## src/rtl/add_cla_pipe_if.sv

```systemverilog
// Handshake and data bundle for add_cla_pipe; oZ exists only with ADD_CLA_PIPE_ZERO_EN.
// The master modport is the upstream/downstream side, the slave modport is the adder.
interface add_cla_pipe_if #(
  parameter int unsigned WIDTH = 24
) ();
  logic             iValid;
  logic             oReady;
  logic [WIDTH-1:0] iA;
  logic [WIDTH-1:0] iB;
  logic             iC;
  logic             iSub;
  logic             oValid;
  logic             iReady;
  logic [WIDTH-1:0] oS;
  logic             oC;
  logic             oOvf;
`ifdef ADD_CLA_PIPE_ZERO_EN
  logic             oZ;

  modport master (
    output iValid, iA, iB, iC, iSub, iReady,
    input  oReady, oValid, oS, oC, oOvf, oZ
  );
  modport slave (
    input  iValid, iA, iB, iC, iSub, iReady,
    output oReady, oValid, oS, oC, oOvf, oZ
  );
`else
  modport master (
    output iValid, iA, iB, iC, iSub, iReady,
    input  oReady, oValid, oS, oC, oOvf
  );
  modport slave (
    input  iValid, iA, iB, iC, iSub, iReady,
    output oReady, oValid, oS, oC, oOvf
  );
`endif
endinterface

```

## src/rtl/add_cla_pipe.sv

```systemverilog
// Pipelined carry-lookahead adder/subtractor: one BLOCK-bit lookahead group per rank, with
// full-pipeline stall. Define ADD_CLA_PIPE_ZERO_EN to add the registered zero flag oZ.
module add_cla_pipe #(
  parameter int unsigned WIDTH = 24,
  parameter int unsigned BLOCK = 8
) (
  input logic           iClk,
  input logic           iRst_n,
  add_cla_pipe_if.slave bus
);

  localparam int unsigned NBLK = WIDTH / BLOCK;

  logic             en;
  logic [WIDTH-1:0] b_eff;
  logic             cin_eff;
  logic             ovf_q;

  // Subtract is A + ~B + ~borrow; the inversion happens once, before the operands are skewed.
  assign b_eff   = bus.iB ^ {WIDTH{bus.iSub}};
  assign cin_eff = bus.iC ^ bus.iSub;

  for (genvar k = 0; k < NBLK; k++) begin : g_rank
    logic [BLOCK-1:0]       grp_a;
    logic [BLOCK-1:0]       grp_b;
    logic                   grp_cin;
    logic                   vld_in;
    logic [BLOCK-1:0]       gen;
    logic [BLOCK-1:0]       prop;
    logic [BLOCK-1:0]       pre_g;
    logic [BLOCK-1:0]       pre_p;
    logic [BLOCK:0]         c;
    logic [BLOCK-1:0]       sum;
    logic                   vld_q;
    logic                   cout_q;
    logic [(k+1)*BLOCK-1:0] res_d;
    logic [(k+1)*BLOCK-1:0] res_q;

    if (k == 0) begin : g_src
      assign grp_a   = bus.iA[BLOCK-1:0];
      assign grp_b   = b_eff[BLOCK-1:0];
      assign grp_cin = cin_eff;
      assign vld_in  = bus.iValid;
      assign res_d   = sum;
    end else begin : g_src
      assign grp_a   = g_rank[k-1].g_fwd.a_q[BLOCK-1:0];
      assign grp_b   = g_rank[k-1].g_fwd.b_q[BLOCK-1:0];
      assign grp_cin = g_rank[k-1].cout_q;
      assign vld_in  = g_rank[k-1].vld_q;
      assign res_d   = {sum, g_rank[k-1].res_q};
    end

    // Group generate/propagate prefixes do not depend on the carry-in, so the late registered
    // carry only passes through the final AND-OR of each bit.
    always_comb begin
      gen      = grp_a & grp_b;
      prop     = grp_a ^ grp_b;
      pre_g    = '0;
      pre_p    = '0;
      c        = '0;
      pre_g[0] = gen[0];
      pre_p[0] = prop[0];
      c[0]     = grp_cin;
      for (int i = 1; i < BLOCK; i++) begin
        pre_g[i] = gen[i] | (prop[i] & pre_g[i-1]);
        pre_p[i] = prop[i] & pre_p[i-1];
      end
      for (int i = 0; i < BLOCK; i++) begin
        c[i+1] = pre_g[i] | (pre_p[i] & grp_cin);
      end
      sum = prop ^ c[BLOCK-1:0];
    end

    always_ff @(posedge iClk or negedge iRst_n) begin
      if (!iRst_n) begin
        vld_q  <= 1'b0;
        cout_q <= 1'b0;
        res_q  <= '0;
      end else if (en) begin
        vld_q  <= vld_in;
        cout_q <= c[BLOCK];
        res_q  <= res_d;
      end
    end

    // Operand groups not yet consumed travel alongside, skewed one rank per group.
    if (k < NBLK - 1) begin : g_fwd
      localparam int unsigned FwdW = WIDTH - (k + 1) * BLOCK;

      logic [FwdW-1:0] a_d;
      logic [FwdW-1:0] b_d;
      logic [FwdW-1:0] a_q;
      logic [FwdW-1:0] b_q;

      if (k == 0) begin : g_op
        assign a_d = bus.iA[WIDTH-1:BLOCK];
        assign b_d = b_eff[WIDTH-1:BLOCK];
      end else begin : g_op
        assign a_d = g_rank[k-1].g_fwd.a_q[WIDTH-k*BLOCK-1:BLOCK];
        assign b_d = g_rank[k-1].g_fwd.b_q[WIDTH-k*BLOCK-1:BLOCK];
      end

      always_ff @(posedge iClk or negedge iRst_n) begin
        if (!iRst_n) begin
          a_q <= '0;
          b_q <= '0;
        end else if (en) begin
          a_q <= a_d;
          b_q <= b_d;
        end
      end
    end

`ifdef ADD_CLA_PIPE_ZERO_EN
    logic zero_d;
    logic zero_q;

    if (k == 0) begin : g_zero
      assign zero_d = ~|sum;
    end else begin : g_zero
      assign zero_d = g_rank[k-1].zero_q & ~|sum;
    end

    always_ff @(posedge iClk or negedge iRst_n) begin
      if (!iRst_n) begin
        zero_q <= 1'b0;
      end else if (en) begin
        zero_q <= zero_d;
      end
    end
`endif
  end

  // Overflow compares the carries into and out of the sign bit, both local to the top group.
  always_ff @(posedge iClk or negedge iRst_n) begin
    if (!iRst_n) begin
      ovf_q <= 1'b0;
    end else if (en) begin
      ovf_q <= g_rank[NBLK-1].c[BLOCK-1] ^ g_rank[NBLK-1].c[BLOCK];
    end
  end

  assign en         = ~g_rank[NBLK-1].vld_q | bus.iReady;
  assign bus.oReady = en;
  assign bus.oValid = g_rank[NBLK-1].vld_q;
  assign bus.oS     = g_rank[NBLK-1].res_q;
  assign bus.oC     = g_rank[NBLK-1].cout_q;
  assign bus.oOvf   = ovf_q;
`ifdef ADD_CLA_PIPE_ZERO_EN
  assign bus.oZ     = g_rank[NBLK-1].zero_q;
`endif

endmodule
```

## src/flat_wrapper.sv

```systemverilog
// flat-port wrapper written by rule: the top's interface ports become plain ports
module add_cla_pipe_flat 
#(
  parameter int unsigned WIDTH = 24,
  parameter int unsigned BLOCK = 8
)
  (iClk, iRst_n, bus_iValid, bus_iA, bus_iB, bus_iC, bus_iSub, bus_iReady, bus_oReady, bus_oValid, bus_oS, bus_oC, bus_oOvf);
  add_cla_pipe_if #(.WIDTH(WIDTH)) bus_i ();
  input logic iClk;
  input logic iRst_n;
  input wire logic [$bits(bus_i.iValid)-1:0] bus_iValid;
  input wire logic [$bits(bus_i.iA)-1:0] bus_iA;
  input wire logic [$bits(bus_i.iB)-1:0] bus_iB;
  input wire logic [$bits(bus_i.iC)-1:0] bus_iC;
  input wire logic [$bits(bus_i.iSub)-1:0] bus_iSub;
  input wire logic [$bits(bus_i.iReady)-1:0] bus_iReady;
  output wire logic [$bits(bus_i.oReady)-1:0] bus_oReady;
  output wire logic [$bits(bus_i.oValid)-1:0] bus_oValid;
  output wire logic [$bits(bus_i.oS)-1:0] bus_oS;
  output wire logic [$bits(bus_i.oC)-1:0] bus_oC;
  output wire logic [$bits(bus_i.oOvf)-1:0] bus_oOvf;
  assign bus_i.iValid = bus_iValid;
  assign bus_i.iA = bus_iA;
  assign bus_i.iB = bus_iB;
  assign bus_i.iC = bus_iC;
  assign bus_i.iSub = bus_iSub;
  assign bus_i.iReady = bus_iReady;
  assign bus_oReady = bus_i.oReady;
  assign bus_oValid = bus_i.oValid;
  assign bus_oS = bus_i.oS;
  assign bus_oC = bus_i.oC;
  assign bus_oOvf = bus_i.oOvf;
  add_cla_pipe #(.WIDTH(WIDTH), .BLOCK(BLOCK)) u_core (.iClk(iClk), .iRst_n(iRst_n), .bus(bus_i));
endmodule
```

## config.mk

```make
export PLATFORM = asap7
export DESIGN_NAME = add_cla_pipe_flat
export DESIGN_NICKNAME = d
export VERILOG_FILES = /design/src/rtl/add_cla_pipe_if.sv /design/src/rtl/add_cla_pipe.sv /design/src/flat_wrapper.sv
export SDC_FILE = /design/constraint.sdc
export NUM_CORES = 1
export LEC_CHECK = 0
export ABC_AREA = 0
export BUFFER_PORTS_ARGS = -buffer_cell BUFx4_ASAP7_75t_R
export CAP_MARGIN = 20
export CORE_ASPECT_RATIO = 2
export CORE_UTILIZATION = 37
export CORNER = BC
export DETAILED_ROUTE_END_ITERATION = 8
export MAX_ROUTING_LAYER = M5
export PLACE_DENSITY = 0.55
export SYNTH_ARGS = -nofsm -noshare
export SYNTH_HDL_FRONTEND = slang
export SYNTH_SLANG_ARGS = --single-unit
```

## constraint.sdc

```tcl
# times in ps, capacitances in fF
create_clock -name iClk -period 330 [get_ports iClk]
set_input_delay 33 -clock iClk [delete_from_list [all_inputs] [get_ports iClk]]
set_output_delay 33 -clock iClk [all_outputs]
set_load 0.5 [all_outputs]
```

# Yosys cells after proc, flatten, opt, wreduce, memory -nomap -nowiden
# Index checks and enable logic that the tools add are counted.
# W data, S select, Z words.
[word_totals]
register_bits = 103
in_bits = 54
[op_classes]
bitwise = 125
[ops]
columns = ["op", "n"]
rows = [
  ["$and A1 B1 Y1", 66],
  ["$xor A8 B8 Y8", 6],
  ["$or A1 B1 Y1", 46],
  ["$and A8 B8 Y8", 3],
  ["$xor A24 B24 Y24", 1],
  ["$xor A1 B1 Y1", 2],
  ["$not A1 Y1", 1],
]

# Depth between registers and ports, before layout
# Gate-level depths: netlist of run 1.
[depth]
depth_word = 17
mapped_depth = 16

# Worst setup path after synthesis of run 1
# Ideal clock, no wire load.
[synth_path]
kind = "flip-flop to flip-flop"
start = "register u_core.g_rank[1].g_fwd.a_q[0]"
end = "register u_core.g_rank[2].res_q[23] (netlist: u_core.bus.oS[23])"
setup_slack_ps = -3.3
t_arrival_ps = 318.6
stages_incl_launch_ff = 17
t_required_ps = 315.4
n_path_buf = 0
path_cell_list = "DFFASRHQNx1 > INVx1 > FAx1 > INVx1 > FAx1 > INVx1 > FAx1 > INVx1 > FAx1 > INVx1 > FAx1 > FAx1 > INVx1 > FAx1 > FAx1 > NAND2x1 > OA21x2"
[synth_via]
elab_chain_len = 15
word_cells_on_any_way = 23
classes_between = "bitwise: 23"
[synth_lines]
columns = ["item", "line_no", "rtl"]
rows = [
  ["start: declaration", "add_cla_pipe.sv:92", "logic [FwdW-1:0] a_q;"],
  ["start signal: assignment", "add_cla_pipe.sv:105", "a_q <= '0;"],
  ["start signal: assignment", "add_cla_pipe.sv:108", "a_q <= a_d;"],
  ["$and A8 B8 Y8", "add_cla_pipe.sv:56", "gen = grp_a & grp_b;"],
  ["$and A1 B1 Y1", "add_cla_pipe.sv:65", "pre_g[i] = gen[i] | (prop[i] & pre_g[i-1]);"],
  ["$or A1 B1 Y1", "add_cla_pipe.sv:65", ""],
  ["$and A1 B1 Y1", "add_cla_pipe.sv:65", ""],
  ["$or A1 B1 Y1", "add_cla_pipe.sv:65", ""],
  ["$and A1 B1 Y1", "add_cla_pipe.sv:65", ""],
  ["$or A1 B1 Y1", "add_cla_pipe.sv:65", ""],
  ["$and A1 B1 Y1", "add_cla_pipe.sv:65", ""],
  ["$or A1 B1 Y1", "add_cla_pipe.sv:65", ""],
  ["$and A1 B1 Y1", "add_cla_pipe.sv:65", ""],
  ["$or A1 B1 Y1", "add_cla_pipe.sv:65", ""],
  ["$and A1 B1 Y1", "add_cla_pipe.sv:65", ""],
  ["$or A1 B1 Y1", "add_cla_pipe.sv:65", ""],
  ["$or A1 B1 Y1 *", "add_cla_pipe.sv:69", "c[i+1] = pre_g[i] | (pre_p[i] & grp_cin);"],
  ["$xor A8 B8 Y8 *", "add_cla_pipe.sv:71", "sum = prop ^ c[BLOCK-1:0];"],
  ["end signal: assignment", "add_cla_pipe.sv:82", "res_q <= res_d;"],
  ["end: declaration", "add_cla_pipe.sv:37", "logic [(k+1)*BLOCK-1:0] res_q;"],
]
# Every way passes the cells marked *; elsewhere a longest branch is shown, timed or not.
# A chain may end at the register's enable or synchronous reset.

# Final worst setup path of run 1
[layout_path]
start = "register u_core.g_rank[1].g_fwd.b_q[0]"
end = "register u_core.ovf_q (netlist: u_core.bus.oOvf)"
[layout_via]
elab_chain_len = 17
word_cells_on_any_way = 28
classes_between = "bitwise: 28"
[layout_lines]
columns = ["item", "line_no", "rtl"]
rows = [
  ["start: declaration", "add_cla_pipe.sv:93", "logic [FwdW-1:0] b_q;"],
  ["start signal: assignment", "add_cla_pipe.sv:106", "b_q <= '0;"],
  ["start signal: assignment", "add_cla_pipe.sv:109", "b_q <= b_d;"],
  ["$and A8 B8 Y8", "add_cla_pipe.sv:56", ""],
  ["$and A1 B1 Y1", "add_cla_pipe.sv:65", ""],
  ["$or A1 B1 Y1", "add_cla_pipe.sv:65", ""],
  ["$and A1 B1 Y1", "add_cla_pipe.sv:65", ""],
  ["$or A1 B1 Y1", "add_cla_pipe.sv:65", ""],
  ["$and A1 B1 Y1", "add_cla_pipe.sv:65", ""],
  ["$or A1 B1 Y1", "add_cla_pipe.sv:65", ""],
  ["$and A1 B1 Y1", "add_cla_pipe.sv:65", ""],
  ["$or A1 B1 Y1", "add_cla_pipe.sv:65", ""],
  ["$and A1 B1 Y1", "add_cla_pipe.sv:65", ""],
  ["$or A1 B1 Y1", "add_cla_pipe.sv:65", ""],
  ["$and A1 B1 Y1", "add_cla_pipe.sv:65", ""],
  ["$or A1 B1 Y1", "add_cla_pipe.sv:65", ""],
  ["$and A1 B1 Y1", "add_cla_pipe.sv:65", ""],
  ["$or A1 B1 Y1", "add_cla_pipe.sv:65", ""],
  ["$or A1 B1 Y1", "add_cla_pipe.sv:69", ""],
  ["$xor A1 B1 Y1 *", "add_cla_pipe.sv:139", "ovf_q <= g_rank[NBLK-1].c[BLOCK-1] ^ g_rank[NBLK-1].c[BLOCK];"],
  ["end signal: assignment", "add_cla_pipe.sv:139", ""],
  ["end: declaration", "add_cla_pipe.sv:17", "logic ovf_q;"],
]
# Marks and branches as above.

==> qor.yml, run 1 <==
status:
  failed_checks: "setup timing"
  run_status: "complete, but fails checks"
clocking:
  cts-root-buf: "BUFx4"
  insertion_delay_ps: 51
  clockBufferDepth: 2
  cts_tree: "done"
  htreeDepth: 3
  cts_sinks: 103
  path_clk_slew_ps: 23
  cts_made_buffers: 9
drt:
  ant_nets: 0
  vias_per_cell: 5.20
  vias: 4266
  drtPass1Iterations: 3
  routed_wl_um: 1200
  drt_iter0_markers: 144
  post_drt_wl_per_cell_um: 1.46
  remaining_drc_errors: 0
timing:
  worstMarginPinSlew_ps: 131
  setup_slack_ps: -8.04
  slew_headroom_pct: 59.0
  fin_tns_setup_ps: -8.04
  hold_viol: 0
  period_minus_slack_ps: 338
  fmax_mhz: 2960
  finalSetupViolations: 1
  drv_slew: 0
  finalCritPeriodShare_pct: 102
  rsz0062_at_grt: "yes"
  skew_ps: 3.20
synthesis:
  yosysTopAreaCell: "DFFASRHQNx1"
  syn_avg_cell_area_um2: 0.160
  yosysWarnings: 1
  synth_cell_types: 23
  yosys-top-cells-area: "DFFASRHQNx1 52%, FAx1 6.3%, OA21x2 4.9%"
  seq_area_frac_synth_pct: 52.3
  synth_cells: 465
  ys_ff_latch: 103
  yosysTopAreaCellShare_pct: 52.3
  ys.flop_type: "DFFASRHQNx1"
  synth_area_um2: 74.6
  synthArstFlopShare_pct: 100
worst_setup_path:
  crit_slowest_cell: "DFFASRHQNx1"
  crit_type: "flip-flop to flip-flop"
  cp.required_ps: 368
  r2r-start: "u_core.g_rank[1].g_fwd.b_q[0]$_DFFE_PN0P_"
  critPathMaxFanout: 2
  cp_cell_sequence: "INVx2 -> FAx1 -> INVx1 -> FAx1 -> INVx1 -> FAx1 -> INVx1 -> FAx1 -> INVx1 -> FAx1 -> FAx1 -> INVx1 -> FAx1 -> BUFx3 -> OR3x1 -> OA211x2 -> AOI21x1"
  cp_common_cell: "FAx1"
  worstPathArrival_ps: 376
  startpoint: "u_core.g_rank[1].g_fwd.b_q[0]$_DFFE_PN0P_"
  path_buf_inv: 7
  cp-end-kind: "flip-flop"
  critical_path.top_delay_family: "adder cells"
  start_kind: "flip-flop"
  max_stage_delay_ps: 45
floorplan:
  ios: 82
  dieArea_um2: 266
  fp.dieH_um: 22.1
  coreArea_um2: 200
  row_count: 74
  die_x_um: 12.0
  start_util_pct: 37.4
power_and_ir_drop:
  power_density_mw_per_mm2: 20100
  power.leakage_nw: 45.3
  switching_share_pct: 33.4
  peakVddDrop_v: 0.00662
  p_seq_share_pct: 42.1
  power.switching_mw: 0.627
  clockPowerShare_pct: 14.9
  p_int_mw: 1.25
  combinationalPowerShare_pct: 43.0
run:
  max_cap_viol_count: 0
placement:
  io_buffers: 81
  gp_congestion: 0.532
  hpwl_um: 812
  place_ws_ps: -16.1
global_route:
  grt_pass1_wl_um: 2010
  grt_pass1_vias: 4258
  grt_usage_pct: 7.74
  gr-total-overflow: 0
  grt_max_degree: 104
hold_path:
  holdCritPathClass: "input port to async pin"
final_layout:
  nNetsFinal: 744
  syn_to_final_growth_pct: 25.4
  diodes: 0
  drive_above_1_share_pct: 36.2
[layer usage]
| layer | part of all wire, % | global-route usage (%) | vias to the layer above | wire, um |
|---|---|---|---|---|
| M7 | 0 | - | - | 0 |
| M4 | 6.4 | 2.41 | 35 | 76 |
| M2 | 44 | 13.9 | 2424 | 525 |
| M6 | 0 | - | 0 | 0 |
| M5 | 3.8 | 2.35 | 0 | 46 |
| M3 | 46 | 10.8 | 142 | 547 |
| M1 | - | - | 1665 | - |
[power by group through the flow]
stage	clock network, mW	logic [mW]	registers, mW
floorplan	0	0.629	0.796
global placement	0	0.800	0.805
detailed placement	0	0.803	0.805
CTS	0.289	0.818	0.792
global route	0.302	0.855	0.801
finish	0.280	0.807	0.790
[cell usage after synthesis, types with 2 or more instances]
| cell | count |
|---|---|
| AND2x2 | 39 |
| BUFx12f | 3 |
| BUFx2 | 6 |
| INVx1 | 71 |
| BUFx3 | 8 |
| FAx1 | 23 |
| BUFx4f | 2 |
| MAJx2 | 4 |
| AOI21x1 | 25 |
| DFFASRHQNx1 | 103 |
| AO21x1 | 41 |
| NOR2x1 | 26 |
| XNOR2x2 | 5 |
| XOR2x2 | 22 |
| BUFx6f | 6 |
| NAND2x1 | 39 |
| OA21x2 | 36 |
[logic make-up after synthesis]
group / share of synthesized area [%]
fa+ha+maj: 7.00
xor+xnor: 5.81
compound gates: 14.0
buf+inv: 8.33
flops: 52.3
simple gates: 12.5
other cells: 0.0586
[placed cells by master, fill, tap and decap left out]
| master | instances |
|---|---|
| DFFASRHQNx1 | 103 |
| TIEHIx1 | 103 |
| BUFx4 | 90 |
| INVx1 | 67 |
| AO21x1 | 41 |
| NAND2x1 | 39 |
| AND2x2 | 39 |
| OA21x2 | 36 |
| NOR2x1 | 26 |
| AOI21x1 | 25 |
| FAx1 | 23 |
| XOR2x2 | 22 |
| BUFx2 | 18 |
| BUFx3 | 11 |
| XNOR2x2 | 5 |
| INVx2 | 4 |
| MAJx2 | 4 |
| INVx4 | 3 |
| INVx5 | 3 |
| BUFx6f | 3 |
| OAI21x1 | 1 |
| NOR2x2 | 1 |
| OR3x1 | 1 |
| OA211x2 | 1 |
| BUFx8 | 1 |
| BUFx12 | 1 |
| BUFx16f | 1 |
[registers in the layout, summed over array words and instances, names as in the netlist]
| register | cells |
|---|---|
| u_core.bus.oC | 1 |
| u_core.bus.oOvf | 1 |
| u_core.bus.oS | 24 |
| u_core.bus.oValid | 1 |
| u_core.g_rank.cout_q | 2 |
| u_core.g_rank.g_fwd.a_q | 24 |
| u_core.g_rank.g_fwd.b_q | 24 |
| u_core.g_rank.res_q | 24 |
| u_core.g_rank.vld_q | 2 |
[metrics by stage]
stage | total power [mW] | utilization, % | std cells | area (um^2) | hold WS (ps)
after floorplan | 1.43 | - | 567 | 79.1 | 16.1
after global placement | 1.60 | 45.0 | 782 | 89.8 | 36.5
after detailed placement | 1.61 | 45.0 | 782 | 89.8 | 37.7
after CTS | 1.90 | 46.6 | 818 | 93.1 | 3.44
after global routing | 1.96 | 46.9 | 820 | 93.5 | 0.563
final | 1.88 | 46.9 | 820 | 93.5 | 2.94
[path summary, 6_finish.rpt]
path	slack [ps]	depth (start not counted)	to
max reg2reg	-8	17	u_core.bus.oOvf$_DFFE_PN0P_
max in group asynchronous	253	3	u_core.bus.oS[2]$_DFFE_PN0P_
min in group iClk	7	3	u_core.g_rank[0].res_q[3]$_DFFE_PN0P_
min reg2reg	37	1	u_core.bus.oValid$_DFFE_PN0P_
max	-8	17	u_core.bus.oOvf$_DFFE_PN0P_
min	3	2	u_core.bus.oS[20]$_DFFE_PN0P_
[worst register-to-register path, stage delays in order, from the launching register on]
cell and delay [ps]:
DFFASRHQNx1 45, INVx2 10, FAx1 17, INVx1 12
FAx1 17, INVx1 12, FAx1 17, INVx1 12
FAx1 17, INVx1 12, FAx1 24, FAx1 20
INVx1 14, FAx1 22, BUFx3 20, OR3x1 19
OA211x2 26, AOI21x1 10
[cell type report]
class / count / area (um^2)
fill: 1042 / 106
sequential: 103 / 39.0
multi-input combinational: 264 / 29.3
timing repair buffer: 114 / 11.3
tie: 103 / 4.51
tap: 148 / 4.32
inverter: 72 / 3.25
clock buffer: 11 / 1.33
clock inverter: 5 / 0.481
[repair_timing]
| action | in CTS | in global routing |
|---|---|---|
| endpoints found under the setup margin | 2 | 4 |
| setup buffers | 3 | 0 |
| pin swaps | 8 | 11 |
| gates resized for setup | 2 | 2 |
| hold buffers | 17 | 1 |
| endpoints found under the hold margin | 17 | 36 |
No activity file was read; power rests on OpenSTA's default activity.
==> run 2: changes to the inputs <==
CORE_MARGIN = 2   (was not set)
==> run 2 against run 1 <==
  * The flow still finishes with violations (setup timing)
  * Critical path type unchanged
  * Wire length is 12% higher
  * Flip-flop and latch count did not move
  * Clock skew up 1.2 ps
  * Non-clock buffer count decreased by 3
  * Final area is 0.51% lower
  * Global-route usage shrank 1.3 points
  * Final cell count fell by 0.61%
  * Sequential share of layout area increased by 0.22 points
  * Die area up 27%
  * Critical path depth fell by 1
==> qor.yml, run 2 (synthesized netlist as in run 1, its figures left out) <==
timing:
  skew_ps: 4.39  # +1.19 ps
  finalSetupViolations: 1  # unchanged
  period_minus_slack_ps: 337  # -0.683 ps
  drv_slew: 0  # unchanged
  finalCritPeriodShare_pct: 102  # -0.21 points
  rsz0062_at_grt: "yes"
  worstMarginPinSlew_ps: 205  # +74.1 ps
  hold_viol: 0  # unchanged
  setup_slack_ps: -7.36  # +0.683 ps
  slew_headroom_pct: 35.9  # -23 points
  fmax_mhz: 2960  # +0.20%
  fin_hold_ws_ps: 8.77  # +5.83 ps
final_layout:
  diodes: 0  # unchanged
  syn_to_final_growth_pct: 24.7
  ff_latch_area_um2: 39.0  # unchanged
  drive_above_1_share_pct: 35.9  # -0.29 points
  fill_cells: 1017  # -2.4%
  final_cell_mix: "103 x DFFASRHQNx1, 103 x TIEHIx1, 90 x BUFx4, 67 x INVx1, 41 x AO21x1"
  nNetsFinal: 741  # -0.40%
  multiInputGateArea_um2: 29.3  # unchanged
worst_setup_path:
  critPathMaxFanout: 3  # +1
  cp.required_ps: 367  # -2 ps
  cp_cell_sequence: "INVx2 -> FAx1 -> INVx1 -> FAx1 -> INVx1 -> FAx1 -> INVx1 -> FAx1 -> INVx1 -> FAx1 -> FAx1 -> INVx1 -> FAx1 -> FAx1 -> NAND2x1 -> OA21x2"
  cp-end-kind: "flip-flop"
  reg2reg_slack_ps: -7  # about the same
  start_kind: "flip-flop"
  cp_common_cell: "FAx1"
  r2r_cells: 16  # -1
  worstPathArrival_ps: 374  # -3 ps
  r2r-start: "u_core.g_rank[1].g_fwd.a_q[0]$_DFFE_PN0P_"
  startpoint: "u_core.g_rank[1].g_fwd.a_q[0]$_DFFE_PN0P_"
  timing.rr.end: "u_core.bus.oS[23]$_DFFE_PN0P_"
  crit_slowest_cell: "DFFASRHQNx1"
  crit_end: "u_core.bus.oS[23]$_DFFE_PN0P_"
  crit_type: "flip-flop to flip-flop"
  max_stage_delay_ps: 45  # about the same
power_and_ir_drop:
  peakVddDrop_v: 0.00480  # -27%
  power_mw: 1.89  # +0.44%
  power.leakage_nw: 44.9  # -0.96%
  power_density_mw_per_mm2: 20300  # +0.96%
placement:
  gp_congestion: 0.556  # +4.5%
  hpwl_um: 959  # +18%
  io_buffers: 81  # unchanged
drt:
  drt_iter0_markers: 102  # -29%
  vias_per_cell: 5.37  # +3.2%
  remaining_drc_errors: 0  # unchanged
  vias: 4377  # +2.6%
  drtPass1Iterations: 3  # unchanged
  ant_nets: 0  # unchanged
  post_drt_wl_per_cell_um: 1.64  # +12%
  routed_wl_um: 1330  # +12%
clocking:
  cts_sinks: 103  # unchanged
  htreeDepth: 3  # unchanged
  cts_made_buffers: 9  # unchanged
  insertion_delay_ps: 51  # about the same
  cts_tree: "done"
  clockBufferDepth: 2  # unchanged
  path_clk_slew_ps: 23  # about the same
  cts-root-buf: "BUFx4"
floorplan:
  coreArea_um2: 196  # -1.9%
  row_count: 73  # -1.4%
  dieArea_um2: 338  # +27%
  ios: 82  # unchanged
  die_x_um: 14.0  # +17%
  fp.dieH_um: 24.1  # +9.1%
  start_util_pct: 38.1  # +0.72 points
status:
  failed_checks: "setup timing"
  run_status: "complete, but fails checks"
hold_path:
  holdCritPathClass: "input port to flip-flop"
global_route:
  grt_usage_pct: 6.48  # -1.3 points
  grt_max_degree: 104  # unchanged
  grt_pass1_wl_um: 2180  # +8.7%
  gr-total-overflow: 0  # unchanged
  grt_pass1_vias: 4458  # +4.7%
run:
  max_cap_viol_count: 0  # unchanged
==> run 2: through the flow <==
stage	TNS [ps]	instance area [um^2]	utilization, %	setup WS [ps]	std cells
final	-7.36	93.0	47.5	-7.36	815
after detailed placement	-22.8	89.5	45.7	-17.5	778
after CTS	-19.7	92.9	47.4	-14.2	814
after global placement	-13.3	89.5	45.7	-12.2	778
after global routing	-43.1	93.0	47.5	-25.0	815
after floorplan	0	79.1	-	2.64	567
==> run 2: how the worst min path moves through the flow <==
| stage | cells after the start | from | to |
|---|---|---|---|
| 4_1_cts | 3 | bus_iA[3] | u_core.g_rank[0].res_q[3]$_DFFE_PN0P_ |
| 2_1_floorplan | 0 | iRst_n | u_core.bus.oC$_DFFE_PN0P_ |
| 3_5_place_dp | 1 | u_core.g_rank[1].vld_q$_DFFE_PN0P_ | u_core.bus.oValid$_DFFE_PN0P_ |
| 3_3_place_gp | 1 | u_core.g_rank[1].vld_q$_DFFE_PN0P_ | u_core.bus.oValid$_DFFE_PN0P_ |
| 6_report | 3 | bus_iA[5] | u_core.g_rank[0].res_q[5]$_DFFE_PN0P_ |
| 5_1_grt | 3 | bus_iA[5] | u_core.g_rank[0].res_q[5]$_DFFE_PN0P_ |
==> run 2: layout make-up <==
cell class | instances | share of cell area (%)
clock inverters | 1 | 0.110
repair buffers | 111 | 11.6
flip-flops and latches | 103 | 42.0
tie cells | 103 | 4.84
well taps | 146 | 4.58
inverters | 72 | 3.49
multi-input cells | 264 | 31.5
clock buffers | 15 | 1.96
==> run 2: repair_timing <==
action,4_1_cts,5_1_grt
pin swaps,12,13
hold buffers,17,0
resized for setup,2,2
hold endpoints to repair,17,0
setup buffers,3,2
setup endpoints to repair,3,5
==> run 2: routing by layer <==
layer	global-route usage [%]	up-vias	wire length (um)
M1	-	1660	-
M2	10.3	2526	496
M3	9.84	149	668
M4	1.93	42	94
M5	2.35	0	74
M6	-	0	0
M7	-	-	0
==> run 2: worst max-delay path: cells and delay by family, from the launching register on <==
kind	cells	cell delay [ps]
flip-flops	1	45
AND/OR/NAND/NOR	1	15
buffers and inverters	6	70
adder cells (fa/ha/maj)	8	176
AO/OA/AOI/OAI	1	18
==> run 2: power by group <==
group	switching [mW]	internal, mW	leakage (nW)	total, mW
logic	0.367	0.439	31.0	0.806
clock network	0.151	0.137	1.54	0.288
registers	0.0963	0.696	12.3	0.792
total	0.614	1.27	44.9	1.89
==> run 3: changes to the inputs <==
CTS_BUF_LIST = BUFx2_ASAP7_75t_R BUFx4_ASAP7_75t_R BUFx8_ASAP7_75t_R   (was not set)
==> run 3 against run 2 <==
  * The flow still finishes with violations (setup timing)
  * Non-clock buffer count unchanged
  * Die area did not move
  * Utilization decreased by 0.089 points
  * Global-route usage is essentially flat
  * Wire length did not move
  * Critical path depth did not move
  * Clock power decreased by 6.9%
  * Final area decreased by 0.19%
  * Final cell count unchanged
  * Sequential power about the same
  * Sequential share of layout area up 0.079 points
  * Largest power group unchanged
==> qor.yml, run 3 (synthesized netlist as in run 1, its figures left out) <==
status:
  run_status: "complete, but fails checks"
  failed_checks: "setup timing"
worst_setup_path:
  crit_type: "flip-flop to flip-flop"
  critical_path.top_delay_family: "adder cells"
  r2r_cells: 16  # unchanged
  critPathMaxFanout: 3  # unchanged
  startpoint: "u_core.g_rank[1].g_fwd.a_q[0]$_DFFE_PN0P_"
  crit_cells: 16  # unchanged
  cp_common_cell: "FAx1"
  worstPathArrival_ps: 374  # about the same
  crit_slowest_cell: "DFFASRHQNx1"
  max_stage_delay_ps: 45  # about the same
  crit_end: "u_core.bus.oS[23]$_DFFE_PN0P_"
  r2r-start: "u_core.g_rank[1].g_fwd.a_q[0]$_DFFE_PN0P_"
  start_kind: "flip-flop"
  timing.rr.end: "u_core.bus.oS[23]$_DFFE_PN0P_"
  path_buf_inv: 6  # unchanged
  reg2reg_slack_ps: -7  # about the same
  cp-end-kind: "flip-flop"
  cp_cell_sequence: "INVx2 -> FAx1 -> INVx1 -> FAx1 -> INVx1 -> FAx1 -> INVx1 -> FAx1 -> INVx1 -> FAx1 -> FAx1 -> INVx1 -> FAx1 -> FAx1 -> NAND2x1 -> OA21x2"
  cp.required_ps: 367  # about the same
global_route:
  grt_usage_pct: 6.49  # about the same
  grt_pass1_vias: 4462  # +0.090%
  gr-total-overflow: 0  # unchanged
  grt_max_degree: 104  # unchanged
  grt_pass1_wl_um: 2180  # about the same
drt:
  drt_iter0_markers: 100  # -2.0%
  vias_per_cell: 5.36  # -0.18%
  drtPass1Iterations: 3  # unchanged
  remaining_drc_errors: 0  # unchanged
  vias: 4369  # -0.18%
  ant_nets: 0  # unchanged
  post_drt_wl_per_cell_um: 1.64  # unchanged
  routed_wl_um: 1330  # unchanged
timing:
  period_minus_slack_ps: 337  # -0.0961 ps
  rsz0062_at_grt: "yes"
  worstMarginPinSlew_ps: 205  # +0.0736 ps
  hold_viol: 0  # unchanged
  finalSetupViolations: 1  # unchanged
  fmax_mhz: 2970  # about the same
  finalCritPeriodShare_pct: 102  # about the same
  drv_slew: 0  # unchanged
  setup_slack_ps: -7.26  # +0.0961 ps
  slew_headroom_pct: 35.9  # about the same
  fin_tns_setup_ps: -7.26  # +0.0961 ps
  skew_ps: 4.32  # -0.0687 ps
power_and_ir_drop:
  power_density_mw_per_mm2: 20100  # -0.84%
  switching_share_pct: 32.9  # +0.33 points
  power.leakage_nw: 44.7  # -0.44%
  clockPowerShare_pct: 14.4  # -0.9 points
  combinationalPowerShare_pct: 43.2  # +0.5 points
  peakVddDrop_v: 0.00480  # about the same
  p_int_mw: 1.25  # -1.5%
  p_seq_share_pct: 42.4  # +0.4 points
  power.switching_mw: 0.614  # about the same
floorplan:
  dieArea_um2: 338  # unchanged
  fp.dieH_um: 24.1  # unchanged
  coreArea_um2: 196  # unchanged
  start_util_pct: 38.1  # unchanged
  row_count: 73  # unchanged
  die_x_um: 14.0  # unchanged
  ios: 82  # unchanged
clocking:
  cts_tree: "done"
  cts_made_buffers: 9  # unchanged
  insertion_delay_ps: 51  # about the same
  clockBufferDepth: 2  # unchanged
  cts_sinks: 103  # unchanged
  path_clk_slew_ps: 22  # about the same
  cts-root-buf: "BUFx4"
  htreeDepth: 3  # unchanged
placement:
  io_buffers: 81  # unchanged
  gp_congestion: 0.556  # unchanged
  hpwl_um: 959  # unchanged
final_layout:
  ff_latch_area_um2: 39.0  # unchanged
  diodes: 0  # unchanged
  drive_above_1_share_pct: 35.9  # unchanged
  syn_to_final_growth_pct: 24.5
  final_core_util_pct: 47.4  # -0.089 points
  multiInputGateArea_um2: 29.3  # unchanged
  nNetsFinal: 741  # unchanged
  fill_cells: 1015  # -0.20%
  final_cell_mix: "103 x DFFASRHQNx1, 103 x TIEHIx1, 90 x BUFx4, 67 x INVx1, 41 x AO21x1"
hold_path:
  holdCritPathClass: "input port to flip-flop"
run:
  max_cap_viol_count: 0  # unchanged
run 3: cell type report:
type                       count  area share [%]
clock buffer                  14            1.71
clock inverter                 2           0.173
inverter                      72            3.50
multi-input combinational    264            31.5
sequential                   103            42.0
tap                          146            4.58
tie                          103            4.85
timing repair buffer         111            11.6
run 3: power groups by stage:
stage / Combinational [mW] / Clock, mW / Sequential [mW]
final: 0.806 / 0.268 / 0.792
after global routing: 0.857 / 0.288 / 0.802
after detailed placement: 0.803 / 0 / 0.807
after CTS: 0.820 / 0.276 / 0.793
after floorplan: 0.629 / 0 / 0.796
after global placement: 0.798 / 0 / 0.805
run 3: how the worst min path moves through the flow:
stage	to	start	slack [ps]	cells past startpoint
final	u_core.g_rank[0].res_q[5]$_DFFE_PN0P_	bus_iA[5]	9	3
after global routing	u_core.g_rank[0].res_q[5]$_DFFE_PN0P_	bus_iA[5]	6	3
after CTS	u_core.g_rank[0].res_q[3]$_DFFE_PN0P_	bus_iA[3]	7	3
after detailed placement	u_core.bus.oValid$_DFFE_PN0P_	u_core.g_rank[1].vld_q$_DFFE_PN0P_	37	1
after global placement	u_core.bus.oValid$_DFFE_PN0P_	u_core.g_rank[1].vld_q$_DFFE_PN0P_	37	1
after floorplan	u_core.bus.oC$_DFFE_PN0P_	iRst_n	16	0
run 3: worst min-delay path, cell delays in order:
cell and delay [ps]:
BUFx4 17, FAx1 14, AOI21x1 8
run 3: timing repair:
item | 4_1_cts | 5_1_grt
setup endpoints to repair | 3 | 5
setup buffers | 3 | 2
pin swaps | 12 | 13
hold buffers | 17 | 0
endpoints found under the hold margin | 17 | 0
gates resized for setup | 2 | 2
run 3: metal layers:
| layer | GRT usage [%] | routed length, um |
|---|---|---|
| M2 | 10.3 | 498 |
| M3 | 9.84 | 666 |
| M4 | 1.93 | 94 |
| M5 | 2.35 | 74 |
| M6 | - | 0 |
| M7 | - | 0 |
run 3: through the flow:
| step | area (um^2) | worst slack (ps) | std cells | hold WS [ps] | total power [mW] |
|---|---|---|---|---|---|
| after floorplan | 79.1 | 2.64 | 567 | 16.1 | 1.43 |
| after global placement | 89.5 | -12.2 | 778 | 36.9 | 1.60 |
| after detailed placement | 89.5 | -17.5 | 778 | 37.0 | 1.61 |
| after CTS | 92.7 | -14.2 | 814 | 7.07 | 1.89 |
| after global routing | 92.9 | -25.0 | 815 | 6.18 | 1.95 |
| final | 92.9 | -7.26 | 815 | 8.84 | 1.87 |
